### src/rtl/iiitb_pwm_capture_pkg.sv
// Shared types and constants for the iiitb PWM generator / capture pair.
package iiitb_pwm_pkg;

    typedef enum logic {
        IDLE = 1'b0,
        RUN  = 1'b1
    } state_t;

    localparam int DUTY_W    = 7;
    localparam int PCT_SCALE = 100;
    localparam int DIV_STEPS = 7;

    // Generator defaults, so loopback checks speak the same units.
    localparam int GEN_DUTY_STEP = 10;
    localparam int GEN_PERIOD    = 10;

endpackage

### src/rtl/iiitb_pwm_capture_div.sv
// Sequential restoring divider: quot = floor(num / den), one quotient bit per cycle.
// Relies on num < 2^DIV_STEPS * den, which holds because high time never exceeds period.
module iiitb_pwm_div
    import iiitb_pwm_pkg::*;
#(
    parameter int NUM_W = 23,
    parameter int DEN_W = 16
) (
    input  logic              clk,
    input  logic              rst_n,
    input  logic              start,
    input  logic [NUM_W-1:0]  num,
    input  logic [DEN_W-1:0]  den,
    output logic              busy,
    output logic              done,
    output logic [DUTY_W-1:0] quot
);
    localparam int                STEP_W    = $clog2(DIV_STEPS);
    localparam logic [STEP_W-1:0] LAST_STEP = STEP_W'(DIV_STEPS - 1);

    logic [NUM_W-1:0]  r_rem;
    logic [NUM_W-1:0]  r_den_sh;
    logic [DUTY_W-2:0] r_q;
    logic [STEP_W-1:0] r_step;
    logic              r_busy;
    logic              w_ge;
    logic [NUM_W-1:0]  w_den_ext;

    assign w_den_ext = NUM_W'(den);
    assign w_ge      = (r_rem >= r_den_sh);

    always_ff @(posedge clk or negedge rst_n) begin
        if (!rst_n) begin
            r_rem    <= '0;
            r_den_sh <= '0;
            r_q      <= '0;
            r_step   <= '0;
            r_busy   <= 1'b0;
        end else if (r_busy) begin
            if (w_ge) begin
                r_rem <= r_rem - r_den_sh;
            end
            r_den_sh <= r_den_sh >> 1;
            r_q      <= {r_q[DUTY_W-3:0], w_ge};
            r_step   <= r_step + STEP_W'(1);
            if (r_step == LAST_STEP) begin
                r_busy <= 1'b0;
            end
        end else if (start) begin
            r_rem    <= num;
            r_den_sh <= w_den_ext << (DIV_STEPS - 1);
            r_q      <= '0;
            r_step   <= '0;
            r_busy   <= 1'b1;
        end
    end

    // The final quotient bit is resolved combinationally in the last step.
    assign busy = r_busy;
    assign done = r_busy && (r_step == LAST_STEP);
    assign quot = {r_q, w_ge};

endmodule

### src/rtl/iiitb_pwm_capture.sv
// PWM capture: measures period, high time and duty percentage of an asynchronous PWM input.
//   state | meaning
//   IDLE  | waiting for the first rising edge; counters held at 0
//   RUN   | counting between rising edges; each rise captures and reloads
module iiitb_pwm_capture
    import iiitb_pwm_pkg::*;
#(
    parameter int CNT_W       = 16,
    parameter int SYNC_STAGES = 2
) (
    input  logic              clk,
    input  logic              rst_n,
    input  logic              pwm_in,
    output logic [CNT_W-1:0]  period_out,
    output logic [CNT_W-1:0]  high_out,
    output logic [DUTY_W-1:0] duty_pct,
    output logic              meas_valid,
    output logic              stuck,
    output logic              overrun,
    output logic              busy
);
    localparam int               NUM_W   = CNT_W + DIV_STEPS;
    localparam logic [CNT_W-1:0] CNT_MAX = '1;
    localparam logic [CNT_W-1:0] CNT_ONE = CNT_W'(1);

    state_t                   r_state;
    state_t                   w_state_nxt;
    logic [SYNC_STAGES-1:0]   r_sync;
    logic                     r_pwm_d;
    logic [CNT_W-1:0]         r_per;
    logic [CNT_W-1:0]         r_hi;
    logic [CNT_W-1:0]         r_cap_per;
    logic [CNT_W-1:0]         r_cap_hi;
    logic                     w_pwm_s;
    logic                     w_rise;
    logic                     w_timeout;
    logic                     w_start;
    logic                     w_div_busy;
    logic                     w_div_done;
    logic [DUTY_W-1:0]        w_quot;
    logic [NUM_W-1:0]         w_num;

    assign w_pwm_s   = r_sync[SYNC_STAGES-1];
    assign w_rise    = w_pwm_s & ~r_pwm_d;
    assign w_timeout = (r_state == RUN) && !w_rise && (r_per == CNT_MAX);
    assign w_start   = (r_state == RUN) && w_rise && !w_div_busy;
    assign w_num     = NUM_W'(r_hi) * NUM_W'(PCT_SCALE);

    always_ff @(posedge clk or negedge rst_n) begin
        if (!rst_n) begin
            r_sync  <= '0;
            r_pwm_d <= 1'b0;
        end else begin
            r_sync  <= {r_sync[SYNC_STAGES-2:0], pwm_in};
            r_pwm_d <= w_pwm_s;
        end
    end

    always_ff @(posedge clk or negedge rst_n) begin
        if (!rst_n) begin
            r_state <= IDLE;
        end else begin
            r_state <= w_state_nxt;
        end
    end

    always_comb begin
        w_state_nxt = r_state;
        case (r_state)
            IDLE:    if (w_rise)    w_state_nxt = RUN;
            RUN:     if (w_timeout) w_state_nxt = IDLE;
            default: w_state_nxt = IDLE;
        endcase
    end

    // A rise always reloads, even when its capture is dropped for overrun.
    always_ff @(posedge clk or negedge rst_n) begin
        if (!rst_n) begin
            r_per <= '0;
            r_hi  <= '0;
        end else if (w_rise) begin
            r_per <= CNT_ONE;
            r_hi  <= CNT_ONE;
        end else if (r_state == IDLE || w_timeout) begin
            r_per <= '0;
            r_hi  <= '0;
        end else begin
            if (r_per != CNT_MAX) begin
                r_per <= r_per + CNT_ONE;
            end
            if (w_pwm_s && (r_hi != CNT_MAX)) begin
                r_hi <= r_hi + CNT_ONE;
            end
        end
    end

    always_ff @(posedge clk or negedge rst_n) begin
        if (!rst_n) begin
            r_cap_per <= '0;
            r_cap_hi  <= '0;
            overrun   <= 1'b0;
        end else begin
            if (w_start) begin
                r_cap_per <= r_per;
                r_cap_hi  <= r_hi;
            end
            if ((r_state == RUN) && w_rise && w_div_busy) begin
                overrun <= 1'b1;
            end
        end
    end

    always_ff @(posedge clk or negedge rst_n) begin
        if (!rst_n) begin
            period_out <= '0;
            high_out   <= '0;
            duty_pct   <= '0;
            meas_valid <= 1'b0;
            stuck      <= 1'b0;
        end else if (w_div_done) begin
            period_out <= r_cap_per;
            high_out   <= r_cap_hi;
            duty_pct   <= w_quot;
            meas_valid <= 1'b1;
            stuck      <= 1'b0;
        end else if (w_timeout) begin
            period_out <= '0;
            high_out   <= '0;
            duty_pct   <= w_pwm_s ? DUTY_W'(PCT_SCALE) : '0;
            meas_valid <= 1'b1;
            stuck      <= 1'b1;
        end else begin
            meas_valid <= 1'b0;
        end
    end

    assign busy = w_div_busy;

    iiitb_pwm_div #(
        .NUM_W (NUM_W),
        .DEN_W (CNT_W)
    ) u_div (
        .clk   (clk),
        .rst_n (rst_n),
        .start (w_start),
        .num   (w_num),
        .den   (r_per),
        .busy  (w_div_busy),
        .done  (w_div_done),
        .quot  (w_quot)
    );

endmodule
### config.mk
export PLATFORM = ihp-sg13g2
export DESIGN_NAME = iiitb_pwm_capture
export DESIGN_NICKNAME = d
export VERILOG_FILES = /design/src/rtl/iiitb_pwm_capture_pkg.sv /design/src/rtl/iiitb_pwm_capture_div.sv /design/src/rtl/iiitb_pwm_capture.sv
export SDC_FILE = /design/constraint.sdc
export NUM_CORES = 1
export LEC_CHECK = 0
export BUFFER_PORTS_ARGS = -buffer_cell sg13g2_buf_2
export CAP_MARGIN = 0
export CORE_ASPECT_RATIO = 0.9
export CORE_MARGIN = 22
export CORE_UTILIZATION = 35
export DETAILED_ROUTE_END_ITERATION = 6
export RECOVER_POWER = 25
export SYNTH_ARGS = -nofsm -noshare
export SYNTH_HDL_FRONTEND = slang
export SYNTH_SLANG_ARGS = --single-unit
export TNS_END_PERCENT = 10
### constraint.sdc
create_clock -name clk -period 2.8 [get_ports clk]
set_input_delay 0.28 -clock clk [delete_from_list [all_inputs] [get_ports clk]]
set_output_delay 0.28 -clock clk [all_outputs]
set_load 0.01 [all_outputs]
==> qor.yml, run 1 <==
run_status:
  outcome: "finished, violations left"
  violations: "fanout limit"
timing:
  period_needed_ns: 2.48
  tns_ns: 0
  slew_headroom_pct: 77.5
  clock.fmax_mhz: 402
  whs_ns: 0.194
  skew_ns: 0.0195
  final_hold_viol_count: 0
  worst_slack_ns: 0.315
  worst_slew_pin_slew_ns: 0.563
  period_share_pct: 88.7
  rsz0062_at_grt: "false"
  finalSetupViolCount: 0
  drv_fanout: 1
  slew_violations: 0
grt:
  grt_use_total_pct: 6.06
  grt.overflow.total: 0
  grt-busiest-layer: "Metal2"
  antenna_found_initial: 0
  metal4_usage_pct: 0.0541
  grt_start_max_net_pins: 17
  grt_pass1_wl_um: 53600
  grt_pass1_vias: 8595
  use_metal3_pct: 10.4
  grtUsagemetal2_pct: 14.3
final_layout:
  multiInputGateArea_um2: 8480
  area_growth_pct: 11.6
  drive_above_1_share_pct: 8.43
  nNetsFinal: 1341
  regArea_um2: 8080
  nFillCells: 3094
  final_core_util_pct: 39.6
  n_antenna_cell: 0
detailed_routing:
  wire_per_inst_um: 25.0
  drc_errors: 0
  drt_first_pass_iters: 4
  routed_wirelength_um: 33600
  viasPerCell: 6.32
  antenna_left: 0
  num_vias: 8478
  drt_iter0_drc: 367
die:
  ioPinCount: 46
  die-area_um2: 72800
  fp.dieW_um: 282
  rows: 56
  initial_core_util_pct: 35.5
  die_y_um: 258
  tap_cells: 0
  coreArea_um2: 50300
clock_network:
  clk_transition_reported_paths_ns: 0.03
  postCtsHoldBufs: 1
  clock_latency_ns: 0.38
  numCtsBuffers: 49
  cts_setup_buffers: 0
  htreeDepth: 5
  clock-sinks: 165
  cts_tree: "built"
  cts_resized: 0
  ctsRootBufferMaster: "buf_8"
  clockBufferDepth: 3
critical_path:
  required_ns: 3.02
  r2r-end: "u_div.r_rem[14]"
  startpoint: "u_div.r_rem[0]"
  startpoint_type: "flip-flop"
  crit_path_max_incr_delay_ns: 0.25
  worst-setup-path-type: "flip-flop to flip-flop"
  rr_worst_depth: 13
  crit_slowest_cell: "o21ai_1"
  path_buf_inv: 1
  critPathArrivalTime_ns: 2.70
  crit_chain: "nand2b_1, a21oi_2, a22oi_1, o21ai_1, a221oi_1, o21ai_1, nand4_1, nand3_1, a21o_2, buf_1, nor2_1, mux2_1, a221oi_1"
  end_kind: "flip-flop"
  path_delay_family: "compound AO/OA/AOI/OAI gates"
  rrSetupSlack_ns: 0.32
  worstReg2RegStart: "u_div.r_rem[0]"
  critPathMaxFanout: 8
logic_synthesis:
  synth_cells: 1218
  ys_ff_latch: 165
  yosysSeqAreaShare_pct: 45.3
  synthTopCellsByCount: "o21ai_1 (171), dfrbpq_1 (165), nand2_1 (154), nor2_1 (97), xnor2_1 (82)"
  synth_top_area_share_pct: 45.3
  synthMostInstantiatedCell: "o21ai_1"
  syn_area_um2: 17800
  synthDistinctLibCells: 34
  synth_top_flop_cell: "dfrbpq_1"
  yosys.area.top_type: "dfrbpq_1"
  synth_area_per_cell_um2: 14.6
  synth.net_count: 1221
  yosys-top-cells-area: "dfrbpq_1 (45%), o21ai_1 (8.7%), xnor2_1 (6.7%)"
  ys_warn_count: 1
power:
  p_per_area_nw_per_um2: 419
  leakagePower_uw: 2.01
  max-vdd-ir-drop_mv: 8.13
min_path:
  hold_class: "flip-flop to flip-flop"
  whs_path_depth: 0
  hold_start: "r_sync[0]"
  whs_endpoint: "r_sync[1]"
placement:
  place_ws_ns: 0.398
  dpl.hpwl_um: 25700
  io_buffers: 45
  place_congestion: 0.494
run:
  drv_cap: 0
==> area by class of cell <==
| cell class | count | share of cell area [%] |
|---|---|---|
| inverters | 79 | 2.16 |
| multi-input cells | 871 | 42.6 |
| repair buffers | 172 | 6.93 |
| clock inverters | 5 | 0.137 |
| clock buffers | 49 | 7.56 |
| flip-flops and latches | 165 | 40.6 |
==> how the worst max path moves through the flow <==
| stage | cells after the start | end | slack (ns) |
|---|---|---|---|
| 2_1_floorplan | 14 | u_div.r_rem[20] | 0.66 |
| 6_report | 13 | u_div.r_rem[14] | 0.32 |
| 4_1_cts | 13 | u_div.r_rem[14] | 0.37 |
| 3_5_place_dp | 13 | u_div.r_rem[14] | 0.40 |
| 5_1_grt | 13 | u_div.r_rem[14] | 0.04 |
| 3_3_place_gp | 14 | duty_pct[0] | 0.47 |
==> worst reg2reg max path: stages, from the launching register on <==
cell	delay (ns)
dfrbpq_1	0.19
nand2b_1	0.14
a21oi_2	0.12
a22oi_1	0.22
o21ai_1	0.25
a221oi_1	0.21
o21ai_1	0.22
nand4_1	0.17
nand3_1	0.11
a21o_2	0.16
buf_1	0.19
nor2_1	0.08
mux2_1	0.13
a221oi_1	0.14
==> report_power, final <==
group | switching [uW] | total [uW] | internal (uW)
sequential | 245 | 4090 | 3840
clock | 794 | 2500 | 1700
combinational | 1050 | 1750 | 702
==> placed cells by master (no fill, tap or decap), types with 3 or more instances in the layout <==
cell | netlist | layout
nor3_1 | 24 | 24
xnor2_1 | 82 | 82
a221oi_1 | 17 | 17
and2_1 | 15 | 15
a21oi_1 | 76 | 76
nand4_1 | 11 | 11
dfrbpq_1 | 165 | 165
xor2_1 | 28 | 28
nand2b_1 | 33 | 33
buf_4 | 3 | 4
a21o_1 | 10 | 10
nor2b_1 | 17 | 17
inv_1 | 79 | 84
nor4_1 | 3 | 3
buf_8 | 2 | 33
nand3_1 | 65 | 65
nand3b_1 | 4 | 4
buf_1 | 76 | 116
nor2_1 | 97 | 97
o21ai_1 | 171 | 171
buf_16 | 0 | 16
a22oi_1 | 22 | 22
nand2_1 | 154 | 154
or2_1 | 7 | 7
buf_2 | 22 | 51
mux2_1 | 13 | 13
and3_1 | 10 | 10
==> sequential cells by signal, indices dropped and copies added (netlist names) <==
register / flops
r_cap_hi: 16
r_per: 16
high_out: 16
stuck: 1
r_state: 1
r_sync: 2
r_pwm_d: 1
overrun: 1
u_div.busy: 1
u_div.r_rem: 23
duty_pct: 7
u_div.r_q: 6
u_div.r_den_sh: 22
period_out: 16
r_cap_per: 16
meas_valid: 1
u_div.r_step: 3
r_hi: 16
==> layer usage <==
metal | share of wire (%) | routed length [um]
Metal3 | 47 | 15700
Metal2 | 51 | 17100
Metal4 | 2.4 | 794
Metal5 | 0 | 0
==> logic make-up after synthesis <==
group	count (synthesis)	synth area share (%)
mux	14	1.54
flops	165	45.3
buf+inv	182	7.13
simple gates	448	20.8
compound gates	299	16.2
xor+xnor	110	8.95
==> through the flow <==
step	cells	area [um^2]	total power, uW
detailed placement	1286	18400	5850
floorplan	1218	17800	5370
CTS	1341	19900	8350
global route	1341	19900	8700
global placement	1286	18400	5810
finish	1341	19900	8340
Power figures use the tool's default switching activity.
==> inputs of run 2 (changes only) <==
==> constraint.sdc (replaced) <==
create_clock -name clk -period 2.2 [get_ports clk]
set_input_delay 0.22 -clock clk [delete_from_list [all_inputs] [get_ports clk]]
set_output_delay 0.22 -clock clk [all_outputs]
set_load 0.01 [all_outputs]
==> run 2 against run 1 <==
The flow still finishes with violations (fanout limit). Non-clock buffer count rose by 76. Via count grew 2.7%. Cell count increased by 5.7%. Sequential share of layout area decreased by 1.4 points. Power grew 30%. Critical path type unchanged. Largest cell class unchanged.
==> qor.yml, run 2 (synthesized netlist as in run 1, its figures left out) <==
run_status:
  outcome: "finished, violations left"  # unchanged
  violations: "fanout limit"  # unchanged
detailed_routing:
  num_vias: 8703  # was 8478
  drt_iter0_drc: 364  # was 367
  viasPerCell: 6.14  # was 6.32
  antenna_left: 0  # unchanged
  drc_errors: 0  # unchanged
  routed_wirelength_um: 34700  # was 33600 um
  wire_per_inst_um: 24.5  # was 25.0 um
  drt_first_pass_iters: 4  # unchanged
min_path:
  hold_start: "r_sync[0]"  # unchanged
  whs_endpoint: "r_sync[1]"  # unchanged
  hold_class: "flip-flop to flip-flop"  # unchanged
  whs_path_depth: 0  # unchanged
power:
  leakagePower_uw: 1.96  # was 2.01 uW
  pwr-share-comb_pct: 22.3  # was 21.0%
  power_frac_clock_pct: 29.4  # was 29.9%
  max-vdd-ir-drop_mv: 10.5  # was 8.13 mV
  power.internal_uw: 8080  # was 6240 uW
  p_seq_share_pct: 48.3  # was 49.0%
  p_per_area_nw_per_um2: 523  # was 419 nW/um^2
  netSwitchingPower_uw: 2730  # was 2090 uW
  switching_share_pct: 25.2  # was 25.1%
grt:
  grt_use_total_pct: 6.26  # was 6.06%
  grt.overflow.total: 0  # unchanged
  grt_pass1_vias: 8923  # was 8595
  grt_start_max_net_pins: 17  # unchanged
  grt_pass1_wl_um: 55300  # was 53600 um
  antenna_found_initial: 0  # unchanged
timing:
  rsz0062_at_grt: "true"  # was false
  drv_fanout: 1  # unchanged
  skew_ns: 0.0108  # was 0.0195 ns
  worst_slew_pin_slew_ns: 0.427  # was 0.563 ns
  tns_ns: 0  # unchanged
  slew_headroom_pct: 83.0  # was 77.5%
  worst_slack_ns: 0.0251  # was 0.315 ns
  final_hold_viol_count: 0  # unchanged
  slew_violations: 0  # unchanged
  period_share_pct: 98.9  # was 88.7%
  period_needed_ns: 2.17  # was 2.48 ns
  clock.fmax_mhz: 460  # was 402 MHz
  finalSetupViolCount: 0  # unchanged
final_layout:
  n_antenna_cell: 0  # unchanged
  finalNonFillerCells: 1417  # was 1341
  final_cell_mix: "o21ai_1 (171), buf_1 (167), dfrbpq_1 (155)"  # was o21ai_1 (171), dfrbpq_1 (165), nand2_1 (154)
  drive_above_1_share_pct: 11.3  # was 8.43%
  largest_reg_flops: 23  # unchanged
  top_regs: "u_div.r_rem (23), u_div.r_den_sh (22)"  # unchanged
  area_growth_pct: 15.9  # was 11.6%
  top_register: "u_div.r_rem"  # unchanged
  nNetsFinal: 1417  # was 1341
  layout_commonest_cell: "o21ai_1"  # unchanged
clock_network:
  htreeDepth: 5  # unchanged
  clock-sinks: 165  # unchanged
  clockBufferDepth: 3  # unchanged
  numCtsBuffers: 49  # unchanged
  ctsRootBufferMaster: "buf_8"  # unchanged
  cts_tree: "built"  # unchanged
  clock_latency_ns: 0.37  # was 0.38 ns
  clk_transition_reported_paths_ns: 0.03  # about the same
die:
  initial_core_util_pct: 35.5  # unchanged
  die-area_um2: 72800  # unchanged
  coreArea_um2: 50300  # unchanged
  rows: 56  # unchanged
  die_y_um: 258  # unchanged
  tap_cells: 0  # unchanged
  ioPinCount: 46  # unchanged
  fp.dieW_um: 282  # unchanged
critical_path:
  critPathArrivalTime_ns: 2.41  # was 2.70 ns
  startpoint_type: "flip-flop"  # unchanged
  worstReg2RegStart: "u_div.r_rem[0]"  # unchanged
  critPathMaxFanout: 5  # was 8
  r2r-end: "u_div.r_rem[14]"  # unchanged
  rrSetupSlack_ns: 0.03  # was 0.32 ns
  end_kind: "flip-flop"  # unchanged
  worst-setup-path-type: "flip-flop to flip-flop"  # unchanged
  rr_worst_depth: 15  # was 13
  required_ns: 2.43  # was 3.02 ns
placement:
  io_buffers: 45  # unchanged
  dpl.hpwl_um: 26400  # was 25700 um
  place_congestion: 0.492  # was 0.494
  place_ws_ns: -0.0343  # was 0.398 ns
  dp.cells: 1342  # was 1286
run:
  drv_cap: 0  # unchanged
==> run 2: cell count changes in the layout (fill, tap and decap cells not counted), moves of 3 or more <==
cell      previous run  this run
dfrbpq_2             0        10
buf_2               51        69
nor2b_2              0         3
buf_8               33        40
nor2b_1             17        14
dfrbpq_1           165       155
nand2b_2             1         4
nand2b_1            33        30
buf_1              116       167
==> run 2: layout make-up <==
class	count	area (um^2)
clock inverter	5	27.2
inverter	79	430
sequential	165	8100
fill	3120	29600
multi-input combinational	871	8540
timing repair buffer	248	2080
clock buffer	49	1500
==> run 2: repair_timing <==
item                                    4_1_cts  5_1_grt
hold buffers                                  1        0
endpoints found under the setup margin       22       86
endpoints found under the hold margin         1        0
pin swaps                                     1       37
setup buffers                                 1       19
gates resized for setup                       1       30
==> run 2: worst max-delay path: stages (launching register included) <==
cell and delay [ns]:
dfrbpq_2 0.19, nand2b_2 0.12, a21oi_2 0.09, a22oi_1 0.16, o21ai_1 0.16, a221oi_1 0.10, buf_2 0.11, o21ai_1 0.16
buf_1 0.11, nand4_1 0.14, nand3_1 0.15, a21o_2 0.16, buf_8 0.08, nor2_1 0.04, mux2_1 0.13, a221oi_1 0.14
==> run 2: power by group through the flow <==
stage	clock network, uW	logic [uW]	registers [uW]
5_1_grt	3350	2700	5280
3_5_place_dp	0	2300	5240
3_3_place_gp	0	2260	5230
4_1_cts	3210	2320	5210
2_1_floorplan	0	1710	5130
6_report	3180	2410	5220
==> run 2: per-stage QoR <==
stage | utilization, % | hold slack (ns) | cell area [um^2] | power [uW]
floorplan | - | 0.184 | 17800 | 6840
global placement | 37.5 | 0.188 | 18900 | 7490
detailed placement | 37.5 | 0.196 | 18900 | 7540
CTS | 40.6 | 0.201 | 20400 | 10700
global route | 41.1 | 0.209 | 20700 | 11300
finish | 41.1 | 0.200 | 20700 | 10800
==> run 2: metal layers <==
| layer | vias to the layer above | wire (um) | GRT usage, % |
|---|---|---|---|
| Metal1 | 4577 | - | - |
| Metal2 | 3991 | 17900 | 14.5 |
| Metal3 | 135 | 16200 | 10.8 |
| Metal4 | 0 | 694 | 0.204 |
| Metal5 | - | 0 | 0 |
==> run 2: worst max-delay path by stage <==
stage / cells after the start / slack, ns / start / to
3_3_place_gp: 14 / 0.009 / r_per[1] / period_out[5]
3_5_place_dp: 14 / -0.03 / r_per[1] / period_out[4]
2_1_floorplan: 14 / 0.06 / r_hi[6] / u_div.r_rem[20]
6_report: 15 / 0.03 / u_div.r_rem[0] / u_div.r_rem[14]
5_1_grt: 15 / -0.09 / u_div.r_rem[2] / u_div.r_rem[14]
4_1_cts: 13 / -0.00009 / u_div.r_rem[0] / u_div.r_rem[20]
